`config.mk`:
```
export PLATFORM = ihp-sg13g2
export DESIGN_NAME = parking_gate_controller
export DESIGN_NICKNAME = d
export VERILOG_FILES = /design/src/rtl/parking_pkg.sv /design/src/rtl/parking_slot_alloc.sv /design/src/rtl/parking_gate_controller.sv
export SDC_FILE = /design/constraint.sdc
export NUM_CORES = 1
export LEC_CHECK = 0
export BUFFER_PORTS_ARGS = -buffer_cell sg13g2_buf_2
export CAP_MARGIN = 20
export CORE_AREA = 18 18 152 155
export CTS_BUF_LIST = sg13g2_buf_16
export CTS_CLUSTER_SIZE = 8
export DETAILED_ROUTE_END_ITERATION = 12
export DIE_AREA = 0 0 170 173
export GPL_TIMING_DRIVEN = 0
export PLACE_DENSITY = 0.7
export SKIP_CTS_REPAIR_TIMING = 1
export SLEW_MARGIN = 20
export SYNTH_ARGS = -nofsm -noshare
export SYNTH_HDL_FRONTEND = slang
export SYNTH_SLANG_ARGS = --single-unit
```
`constraint.sdc`:
```
create_clock -name clk -period 2.08 [get_ports clk]
set_input_delay 0 -clock clk [delete_from_list [all_inputs] [get_ports clk]]
set_output_delay 0 -clock clk [all_outputs]
set_load 0.01 [all_outputs]
```
`src/rtl/parking_pkg.sv`:
```
// Shared types and default sizing for the parking gate controller.
package parking_pkg;

  typedef enum logic [1:0] {
    IDLE  = 2'd0,
    ENTER = 2'd1,
    EXIT  = 2'd2,
    GATE  = 2'd3
  } state_t;

  localparam int NUM_SLOTS_DEF     = 3;
  localparam int TIME_W_DEF        = 10;
  localparam int RATE_DEF          = 2;
  localparam int GATE_OPEN_CYC_DEF = 5;

  // Slot indices are always 2 bits wide, so at most four slots.
  localparam int SLOT_W = 2;

  localparam logic [TIME_W_DEF-1:0] FEE_MAX = {TIME_W_DEF{1'b1}};

endpackage

```
`src/rtl/parking_slot_alloc.sv`:
```
// Lowest-index free slot finder; free_slot is 0 when the lot is full.
module parking_slot_alloc
  import parking_pkg::*;
#(
  parameter int NUM_SLOTS = NUM_SLOTS_DEF
) (
  input  logic [NUM_SLOTS-1:0] occupied,
  output logic [SLOT_W-1:0]    free_slot,
  output logic                 full
);

  // Scan from the top down so the lowest free index wins.
  always_comb begin
    free_slot = '0;
    full      = 1'b1;
    for (int i = NUM_SLOTS - 1; i >= 0; i--) begin
      if (!occupied[i]) begin
        free_slot = SLOT_W'(i);
        full      = 1'b0;
      end
    end
  end

endmodule

```
`src/rtl/parking_gate_controller.sv`:
```
// Shared entry/exit gate sequencer with per-slot arrival stamps and exit fee.
//
// state | meaning
// IDLE  | waiting for a request; arbitrates entry vs exit
// ENTER | allocate lowest free slot or reject when full
// EXIT  | validate slot, compute fee, free the slot or reject
// GATE  | gate held open for GATE_OPEN_CYC cycles
module parking_gate_controller
  import parking_pkg::*;
#(
  parameter int NUM_SLOTS     = NUM_SLOTS_DEF,
  parameter int TIME_W        = TIME_W_DEF,
  parameter int RATE          = RATE_DEF,
  parameter int GATE_OPEN_CYC = GATE_OPEN_CYC_DEF
) (
  input  logic                 clk,
  input  logic                 reset,
  input  logic                 tick,
  input  logic                 enter_req,
  input  logic                 exit_req,
  input  logic [SLOT_W-1:0]    exit_slot,
  output logic                 enter_ack,
  output logic                 enter_reject,
  output logic                 exit_ack,
  output logic                 exit_reject,
  output logic [SLOT_W-1:0]    assigned_slot,
  output logic [NUM_SLOTS-1:0] occupied,
  output logic [TIME_W-1:0]    fee,
  output logic                 fee_valid,
  output logic                 gate_open,
  output logic                 busy,
  output logic [TIME_W-1:0]    time_now
);

  localparam int CNT_W = $clog2(GATE_OPEN_CYC + 1);
  localparam logic [CNT_W-1:0] GATE_LOAD = CNT_W'(GATE_OPEN_CYC - 1);
  localparam logic [2*TIME_W-1:0] FEE_LIM = {{TIME_W{1'b0}}, {TIME_W{1'b1}}};

  state_t              state;
  state_t              next_state;
  logic                pri_exit;
  logic [SLOT_W-1:0]   exit_slot_q;
  logic [SLOT_W-1:0]   assigned_q;
  logic [SLOT_W-1:0]   free_slot;
  logic                full;
  logic                slot_ok;
  logic                enter_go;
  logic                exit_go;
  logic [TIME_W-1:0]   stamp [NUM_SLOTS];
  logic [TIME_W-1:0]   fee_q;
  logic [TIME_W-1:0]   elapsed;
  logic [TIME_W-1:0]   fee_calc;
  logic [2*TIME_W-1:0] product;
  logic [CNT_W-1:0]    gate_cnt;

  parking_slot_alloc #(
    .NUM_SLOTS (NUM_SLOTS)
  ) u_slot_alloc (
    .occupied  (occupied),
    .free_slot (free_slot),
    .full      (full)
  );

  // Exit slot is latched in IDLE so a glitch on exit_slot cannot change the
  // slot mid-transaction. The out-of-range test guards the occupancy lookup.
  assign slot_ok  = (int'(exit_slot_q) < NUM_SLOTS) && occupied[exit_slot_q];
  assign enter_go = (state == ENTER) && !full;
  assign exit_go  = (state == EXIT) && slot_ok;

  // Modular subtraction handles time counter wrap; the wide product saturates.
  assign elapsed  = time_now - stamp[exit_slot_q];
  assign product  = {{TIME_W{1'b0}}, elapsed} * (2*TIME_W)'(RATE);
  assign fee_calc = (product > FEE_LIM) ? {TIME_W{1'b1}} : product[TIME_W-1:0];

  // State register.
  always_ff @(posedge clk) begin
    if (!reset) begin
      state <= IDLE;
    end else begin
      state <= next_state;
    end
  end

  // Next-state logic, including alternating priority on simultaneous requests.
  always_comb begin
    next_state = state;
    unique case (state)
      IDLE: begin
        if (enter_req && exit_req) begin
          next_state = pri_exit ? EXIT : ENTER;
        end else if (exit_req) begin
          next_state = EXIT;
        end else if (enter_req) begin
          next_state = ENTER;
        end
      end
      ENTER:   next_state = full ? IDLE : GATE;
      EXIT:    next_state = slot_ok ? GATE : IDLE;
      GATE:    next_state = (gate_cnt == '0) ? IDLE : GATE;
      default: next_state = IDLE;
    endcase
  end

  // Outputs; slot and fee show the new value in the ack cycle, then hold.
  always_comb begin
    enter_ack     = enter_go;
    enter_reject  = (state == ENTER) && full;
    exit_ack      = exit_go;
    exit_reject   = (state == EXIT) && !slot_ok;
    fee_valid     = exit_go;
    gate_open     = (state == GATE);
    busy          = (state != IDLE);
    assigned_slot = enter_go ? free_slot : assigned_q;
    fee           = exit_go ? fee_calc : fee_q;
  end

  // Time base, slot bookkeeping, priority pointer and gate down-counter.
  always_ff @(posedge clk) begin
    if (!reset) begin
      time_now    <= '0;
      occupied    <= '0;
      assigned_q  <= '0;
      fee_q       <= '0;
      gate_cnt    <= '0;
      pri_exit    <= 1'b1;
      exit_slot_q <= '0;
      for (int i = 0; i < NUM_SLOTS; i++) begin
        stamp[i] <= '0;
      end
    end else begin
      if (tick) begin
        time_now <= time_now + TIME_W'(1);
      end
      if (state == IDLE) begin
        exit_slot_q <= exit_slot;
        if (enter_req && exit_req) begin
          pri_exit <= ~pri_exit;
        end
      end
      if (enter_go) begin
        occupied[free_slot] <= 1'b1;
        stamp[free_slot]    <= time_now;
        assigned_q          <= free_slot;
        gate_cnt            <= GATE_LOAD;
      end
      if (exit_go) begin
        occupied[exit_slot_q] <= 1'b0;
        fee_q                 <= fee_calc;
        gate_cnt              <= GATE_LOAD;
      end
      if ((state == GATE) && (gate_cnt != '0)) begin
        gate_cnt <= gate_cnt - CNT_W'(1);
      end
    end
  end

endmodule

```
# Yosys cells after proc, flatten, opt, wreduce, memory -nomap -nowiden
# Memory sizes are Yosys's and may differ from the RTL's. A register that Yosys moved wholly into a read port is not among the register bits.
# Index checks and enable logic that the tools add are counted.
[classes]
add_sub_neg = 3
n_lt_le_gt_ge = 6
n_eq_ne = 4
n_mux = 38
n_bitwise = 4
n_reduce_logical = 18
[op_table]
columns = ["op", "count"]
rows = [
  ["$mux W10", 3],
  ["$mux W2", 14],
  ["$mux W3", 6],
  ["$gt A11 B10 Y1 const B", 1],
  ["$mux W1", 11],
  ["$add A10 B1 Y10 const B", 1],
  ["$reduce_or A10 Y1", 1],
  ["$sub A10 B10 Y10", 1],
  ["$logic_and A1 B1 Y1", 9],
  ["$pmux W2 S4", 1],
  ["$lt A2 B3 Y1 const B", 2],
  ["$reduce_bool A3 Y1", 2],
  ["$demux W1 S2", 2],
  ["$eq A2 B2 Y1 const B", 2],
  ["$ge A2 B1 Y1 const B", 2],
  ["$ne A4 B4 Y1 const B", 1],
  ["$and A3 B3 Y3", 1],
  ["$logic_not A3 Y1", 1],
  ["$not A3 Y3", 1],
  ["$or A3 B3 Y3", 1],
  ["$sub A3 B1 Y3 const B", 1],
  ["$bmux W1 S2", 1],
  ["$eq A2 B1 Y1 const B", 1],
  ["$logic_not A1 Y1", 2],
  ["5 further kinds", 5],
]
[word_totals]
register_bits = 33
ram_bits = 30
output_inout_bits = 32
word_cells = 82
mem_count = 1
[mem_list]
columns = ["memory", "words", "width", "read_ports", "rd_ports_with_merged_regs", "wr", "line_no", "rtl"]
rows = [
  ["stamp", 3, 10, 1, 1, 3, "parking_gate_controller.sv:49", "logic [TIME_W-1:0] stamp [NUM_SLOTS];"],
]

# Depth between registers and ports, before layout
# Gate-level depths: netlist of the first run.
[depth]
word_depth = 12
depth_mapped = 14
depth_no_buf = 9

# Modules after synthesis
# Synthesis of the first run repeated with hierarchy kept, for this count alone.
[hier_totals]
cells_unflattened = 411
area_unflattened_um2 = 7102.7
[modules_own_cells]
columns = ["mod", "instances", "cells_each", "area_each_um2", "seq_area_each_um2"]
rows = [
  ["parking_gate_controller", 1, 407, 7066.4, 3674.2],
  ["parking_slot_alloc", 1, 4, 36.3, 0.0],
]

# Worst setup path after synthesis of the first run
# OpenSTA, ideal clock, no wires.
[synth_path]
path_kind = "flip-flop to flip-flop"
from = "reg with a tool-made name"
to = "reg fee_q[2]"
setup_ns = 0.138
arrival_ns = 1.807
slack_ns = 0.134
stages_incl_launch_ff = 14
n_path_buf = 4
synth_period_minus_slack_ns = 1.946
cell_sequence = "dfrbpq_1 > buf_8 > nor2b_2 > buf_8 > a221oi_1 > or2_1 > nor3_1 > o21ai_1 > nor2b_1 > a221oi_1 > mux2_1 > buf_8 > buf_16 > a221oi_1"
[synth_lines]
columns = ["element", "line_no", "rtl"]
rows = [
  ["end signal, assigned", "parking_gate_controller.sv:148", "fee_q <= fee_calc;"],
  ["end, declared", "parking_gate_controller.sv:50", "logic [TIME_W-1:0] fee_q;"],
]

==> impl_metrics.py, run 1 <==
metrics = {
    "global_route": {
        "antenna_found_initial": 0,
        "top_usage_layer": "Metal2",
        "grt_max_degree": 17,
        "grt_pass1_vias": 3643,
        "grtUsagemetal4_pct": 0.0757,
        "grt_util_metal2_pct": 18.0,
        "metal3_usage_pct": 11.5,
        "grt_remaining_overflow": 0,
        "grt_use_total_pct": 7.23,
        "grt_pass1_wl_um": 23900,
    },
    "power_and_ir_drop": {
        "p_per_area_nw_per_um2": 399,
        "seqPwrFrac_pct": 47.4,
        "p_leak_nw": 611,
        "switchingPower_mw": 0.649,
        "swShare_pct": 17.5,
        "pwr-share-comb_pct": 7.1,
        "power_frac_clock_pct": 45.5,
        "vdd_ir_drop_max_mv": 5.95,
        "p_total_mw": 3.71,
        "internal_power_mw": 3.06,
    },
    "clock_tree": {
        "clock_latency_ps": 210,
        "cts.clk_slew.worst_paths_ps": 20,
        "cts_tree": "done",
        "htreeDepth": 4,
        "cts_sinks": 65,
        "cts-root-buf": "buf_16",
        "cts_buffer_depth": 2,
        "cts_made_buffers": 17,
    },
    "sta": {
        "period_share_pct": 114,
        "maxSlewViolCount": 0,
        "final.setup.worst_slack_ps": -293,
        "skew_ps": 5.76,
        "period_needed_ps": 2370,
        "relSlewSlack_pct": 89.2,
        "hold_viol": 3,
        "holdWs_ps": -10.0,
        "fmax_mhz": 421,
        "rsz0062_at_grt": "yes",
        "drv_fanout": 1,
        "finalSetupViolCount": 16,
        "tightest_slew_ps": 272,
    },
    "worst_setup_path": {
        "path_class": "reg2out",
        "reg2reg_depth": 16,
        "end_kind": "primary output",
        "arrival_ps": 2370,
        "crit_required_ps": 2080,
        "cpMostUsedCell": "buf_8",
        "path_cells": "buf_1 > nor2b_2 > buf_8 > buf_8 > a22oi_1 > buf_1 > or2_1 > o21ai_1 > nand2b_1 > a21o_1 > a221oi_1 > mux2_1 > buf_8 > buf_16 > buf_16 > a22oi_1 > buf_2",
        "cp_max_fo": 8,
        "crit_buf_inv": 8,
        "startpoint_type": "flip-flop",
        "cp.depth": 17,
        "worst-r2r-setup-slack_ps": -140,
        "cpMaxStageDelayCell": "a221oi_1",
        "reg2reg_to": "fee_q[2]",
        "slowest_delay_ps": 240,
        "cp_top_family": "buffers and inverters",
    },
    "detailed_routing": {
        "drt-metal2-wl_um": 8600,
        "firstDrtPassIters": 5,
        "wl_um": 16100,
        "vias": 3754,
        "dr.first_iter.drc_count": 235,
        "wl_metal3_um": 6690,
        "drc": 0,
        "wl_per_cell_um": 24.9,
        "wl_metal4_um": 762,
        "drtAntennaViolNets": 0,
        "viasPerCell": 5.82,
    },
    "yosys": {
        "yosysTopAreaCell": "dfrbpq_1",
        "synth_comb_area_leader": "simple AND/OR/NAND/NOR gates",
        "synth_mux_area_share_pct": 3.89,
        "synth_cell_types": 33,
        "synth_xor_area_share_pct": 5.61,
        "synthCells": 454,
        "yosys.area_share.simple_pct": 20.1,
        "synth_top_area_share_pct": 45.5,
        "yosysSeqAreaShare_pct": 45.5,
        "synth_commonest_cells": "65 x dfrbpq_1, 55 x nand2_1, 45 x o21ai_1",
        "synth_most_common_cell": "dfrbpq_1",
        "ys_warn_count": 2,
        "ys.flop_type": "dfrbpq_1",
        "netlist_area_um2": 6990,
        "ys_seq_elements": 65,
        "avgSynthCellArea_um2": 15.4,
        "synthTopCellsByArea": "dfrbpq_1 46%, o21ai_1 5.8%, nand2_1 5.7%",
        "synth_compound_area_share_pct": 17.0,
    },
    "cells_and_area": {
        "antennaDiodeCount": 0,
        "area_growth_pct": 32.8,
        "seq_area_um2": 3190,
        "fillers": 1060,
        "drive_above_1_share_pct": 13.3,
        "finalCoreUtilization_pct": 51.2,
        "multi_input_area_um2": 3300,
        "nets": 639,
    },
    "floorplan": {
        "rows": 36,
        "die_area_um2": 29400,
        "dieHeight_um": 173,
        "start_util_pct": 38.5,
        "tapCellCount": 0,
        "die_x_um": 170,
        "boundaryPins": 39,
        "core-area_um2": 18200,
    },
    "hold_path": {
        "worst_hold_path_type": "in2reg",
        "worstHoldStart": "exit_slot[1]",
        "min_to": "exit_slot_q[1]",
        "holdPathStages": 3,
    },
    "placement": {
        "portBuffers": 37,
        "gp_congestion": 0.507,
        "dp_hpwl_um": 12000,
        "post-place-ws_ps": -513,
    },
    "flow_run": {
        "cap_violations": 0,
    },
    "run_status": {
        "outcome": "finished with violations",
        "violations": "hold timing, fanout limit, setup timing",
    },
}
==> power groups by stage <==
stage,Sequential [mW],Combinational [mW],Clock [mW]
after floorplan,1.76,0.155,0
after CTS,1.75,0.231,1.70
after global routing,1.76,0.289,1.76
after detailed placement,1.77,0.230,0
final,1.76,0.263,1.68
after global placement,1.77,0.214,0
==> through the flow <==
stage	TNS (ps)	cell area (um2)	hold slack, ps	instances
after floorplan	0	7460	114	518
after global placement	-475	7790	193	555
after detailed placement	-6310	7960	199	578
after CTS	-8870	8810	-34.0	610
after global routing	-5380	9290	1.56	645
final	-2970	9290	-10.0	645
==> registers in the layout (all words and copies together) (netlist names), named ones only <==
signal	flops
exit_slot_q	2
stamp	30
time_now	10
gate_cnt	3
assigned_q	2
fee_q	10
occupied	3
state	2
pri_exit	1
==> worst register-to-register path: cells and delay by family (launching register included) <==
kind,cells,stage delay [ps]
AND/OR/NAND/NOR,3,340
flip-flops,1,220
buffers and inverters,7,590
multiplexers,1,230
AO/OA/AOI/OAI,5,690
==> placed cells by master (no fill, tap or decap), drive strengths merged <==
master and n:
or2 7, a21o 6, inv 47, and3 1
a21oi 20, a22oi 20, dlygate4sd3 3, nand3 23
nand3b 1, tiehi 65, mux2 15, or3 5
xnor2 26, buf 144, nor2b 9, nor3 8
and4 1, dfrbpq 65, or4 1, xor2 1
nor2 35, nand4 3, and2 8, o21ai 45
a221oi 21, nor4 2, nand2 55, nand2b 8
==> cells by family (layout without fill, tap and decap cells) <==
logic type             Yosys count  after routing
XOR/XNOR                        27             27
flip-flops                      65             65
AO/OA/AOI/OAI                  112            112
AND/OR/NAND/NOR                167            167
other                            1             65
buffers and inverters           67            194
multiplexers                    15             15
==> per-layer routing <==
layer / vias to the layer above / part of all wire (%)
Metal5: - / 0
Metal4: 0 / 4.7
Metal3: 129 / 42
Metal2: 1696 / 54
Metal1: 1929 / -
==> worst max path at each step <==
stage          endpoint  slack (ps)
2_1_floorplan  fee_q[2]         130
3_3_place_gp   fee_q[2]        -100
3_5_place_dp   fee_q[2]        -510
4_1_cts          fee[5]        -700
5_1_grt          fee[3]        -420
6_report         fee[5]        -290
==> area by class of cell <==
type                       count  area share [%]
tie                           65            5.08
inverter                      32            1.95
clock inverter                15           0.879
buffer                        33            3.98
clock buffer                  17            8.30
timing repair buffer          97            9.96
sequential                    65            34.3
multi-input combinational    321            35.5
Note: power is estimated with default switching activity, not from simulation.
==> inputs of run 2 (changes only) <==
==> constraint.sdc (replaced) <==
create_clock -name clk -period 2.08 [get_ports clk]
set_input_delay 0.208 -clock clk [delete_from_list [all_inputs] [get_ports clk]]
set_output_delay 0.208 -clock clk [all_outputs]
set_load 0.01 [all_outputs]
==> run 2 against run 1 <==
  * The run ends with fanout limit, setup timing unresolved
  * Final area shrank 0.21%
  * Via count grew 0.35%
  * Clock skew grew 1.1 ps
  * Count of clock-buffer cells in the layout is the same
  * Register-to-register slack lost 190 ps
  * Non-clock buffer count grew 1
  * Power shrank 0.12%
  * Sequential cell count is the same
  * Routed wire length is essentially flat
==> impl_metrics.py, run 2 (synthesized netlist as in run 1, its figures left out) <==
metrics = {
    "run_status": {
        "outcome": "finished with violations",
        "violations": "fanout limit, setup timing",
    },
    "floorplan": {
        "boundaryPins": 39,
        "die_area_um2": 29400,
        "core-area_um2": 18200,
        "die_x_um": 170,
        "dieHeight_um": 173,
        "tapCellCount": 0,
        "start_util_pct": 38.5,
        "rows": 36,
    },
    "hold_path": {
        "holdPathStages": 3,
        "worst_hold_path_type": "in2reg",
    },
    "worst_setup_path": {
        "cp.depth": 17,
        "reg2reg_to": "fee_q[4]",
        "crit_buf_inv": 8,
        "cp_top_family": "buffers and inverters",
        "cp_max_fo": 8,
        "reg2reg_depth": 19,
        "cpMaxStageDelayCell": "a221oi_1",
        "end_kind": "primary output",
        "path_cells": "buf_1 > nor2b_2 > buf_8 > buf_8 > a22oi_1 > buf_1 > or2_1 > o21ai_1 > nand2b_1 > a21o_1 > a221oi_1 > mux2_1 > buf_8 > buf_16 > buf_16 > a22oi_1 > buf_2",
        "worst-r2r-setup-slack_ps": -330,
        "path_class": "reg2out",
        "cpMostUsedCell": "buf_8",
        "endpoint": "fee[5]",
        "slowest_delay_ps": 230,
        "crit_required_ps": 1870,
        "arrival_ps": 2380,
        "startpoint_type": "flip-flop",
    },
    "global_route": {
        "grt_pass1_wl_um": 23900,
        "antenna_found_initial": 0,
        "grtUsagemetal4_pct": 0.0757,
        "grt_max_degree": 17,
        "grt_pass1_vias": 3643,
        "grt_util_metal2_pct": 18.0,
        "top_usage_layer": "Metal2",
        "metal3_usage_pct": 11.5,
        "grt_remaining_overflow": 0,
        "grt_use_total_pct": 7.23,
    },
    "sta": {
        "final.setup.worst_slack_ps": -506,
        "hold_viol": 0,
        "period_share_pct": 124,
        "fmax_mhz": 387,
        "period_needed_ps": 2590,
        "drv_fanout": 1,
        "relSlewSlack_pct": 89.2,
        "tightest_slew_ps": 270,
        "setup_tns_ps": -5360,
        "finalSetupViolCount": 17,
        "maxSlewViolCount": 0,
        "skew_ps": 6.88,
        "rsz0062_at_grt": "yes",
        "holdWs_ps": 195,
    },
    "power_and_ir_drop": {
        "internal_power_mw": 3.05,
        "p_per_area_nw_per_um2": 399,
        "switchingPower_mw": 0.647,
        "power_frac_clock_pct": 45.4,
        "pwr-share-comb_pct": 7.1,
        "vdd_ir_drop_max_mv": 5.93,
        "p_leak_nw": 610,
        "swShare_pct": 17.5,
        "seqPwrFrac_pct": 47.5,
    },
    "cells_and_area": {
        "fin_area_um2": 9270,
        "area_growth_pct": 32.6,
        "top_regs": "stamp x30, fee_q x10, time_now x10",
        "final_common_cell": "buf_1",
        "drive_above_1_share_pct": 13.3,
        "largest_reg_flops": 30,
        "mostFrequentLayoutCells": "74 x buf_1, 65 x tiehi, 63 x dfrbpq_1",
        "regMostFlops": "stamp",
        "fillers": 1066,
        "nets": 640,
        "antennaDiodeCount": 0,
        "finalCoreUtilization_pct": 51.0,
    },
    "detailed_routing": {
        "vias": 3767,
        "viasPerCell": 5.83,
        "drtAntennaViolNets": 0,
        "wl_per_cell_um": 24.9,
        "firstDrtPassIters": 4,
        "wl_um": 16100,
        "drc": 0,
        "dr.first_iter.drc_count": 248,
    },
    "clock_tree": {
        "cts_sinks": 65,
        "cts_buffer_depth": 2,
        "cts-root-buf": "buf_16",
        "htreeDepth": 4,
        "cts_made_buffers": 17,
        "clock_latency_ps": 210,
        "cts.clk_slew.worst_paths_ps": 20,
        "cts_tree": "done",
    },
    "flow_run": {
        "cap_violations": 0,
    },
    "placement": {
        "portBuffers": 37,
        "place_area_um2": 7960,
        "gp_congestion": 0.507,
        "dp_hpwl_um": 12000,
    },
}
-- run 2: changes by cell type in the layout (fill, tap and decap cells not counted) --
cell / change
buf_1: +4
dlygate4sd3_1: -3
-- run 2: final cells by class --
type / count / area [um2] / share of cell area [%]
Timing Repair Buffer: 98 / 905 / 9.77
Clock buffer: 17 / 771 / 8.32
Multi-Input combinational cell: 321 / 3300 / 35.6
Buffer: 33 / 370 / 3.99
Sequential cell: 65 / 3190 / 34.4
Clock inverter: 15 / 81.6 / 0.881
Inverter: 32 / 181 / 1.96
Tie cell: 65 / 472 / 5.09
-- run 2: how the worst min path moves through the flow --
stage | startpoint | to
after global placement | stamp[0][5] | stamp[0][5]
final | exit_slot[0] | exit_slot_q[0]
after CTS | exit_slot[0] | exit_slot_q[0]
after global routing | enter_req | state[0]
after floorplan | stamp[0][0] | stamp[0][0]
after detailed placement | stamp[0][4] | stamp[0][4]
-- run 2: metrics by stage --
step	worst slack [ps]	instances	power, mW
after global placement	-246	555	1.98
after floorplan	53.4	518	1.92
after global routing	-633	646	3.81
after CTS	-907	610	3.69
after detailed placement	-666	578	2.00
final	-506	646	3.70
-- run 2: layer usage --
metal	part of all wire (%)	wire, um	vias up
Metal3	42	6710	138
Metal1	-	-	1930
Metal4	5.1	820	0
Metal2	53	8540	1699
Metal5	0	0	-
-- run 2: tightest hold or removal path, cell delays in order --
cell	delay, ps
buf_2	60
nand2_1	30
a21oi_1	60
-- run 2: power by group through the flow --
stage | clock network [mW] | registers, mW | logic, mW
final | 1.68 | 1.76 | 0.261
after detailed placement | 0 | 1.77 | 0.230
after floorplan | 0 | 1.76 | 0.155
after global placement | 0 | 1.77 | 0.214
after CTS | 1.70 | 1.75 | 0.231
after global routing | 1.76 | 1.76 | 0.287
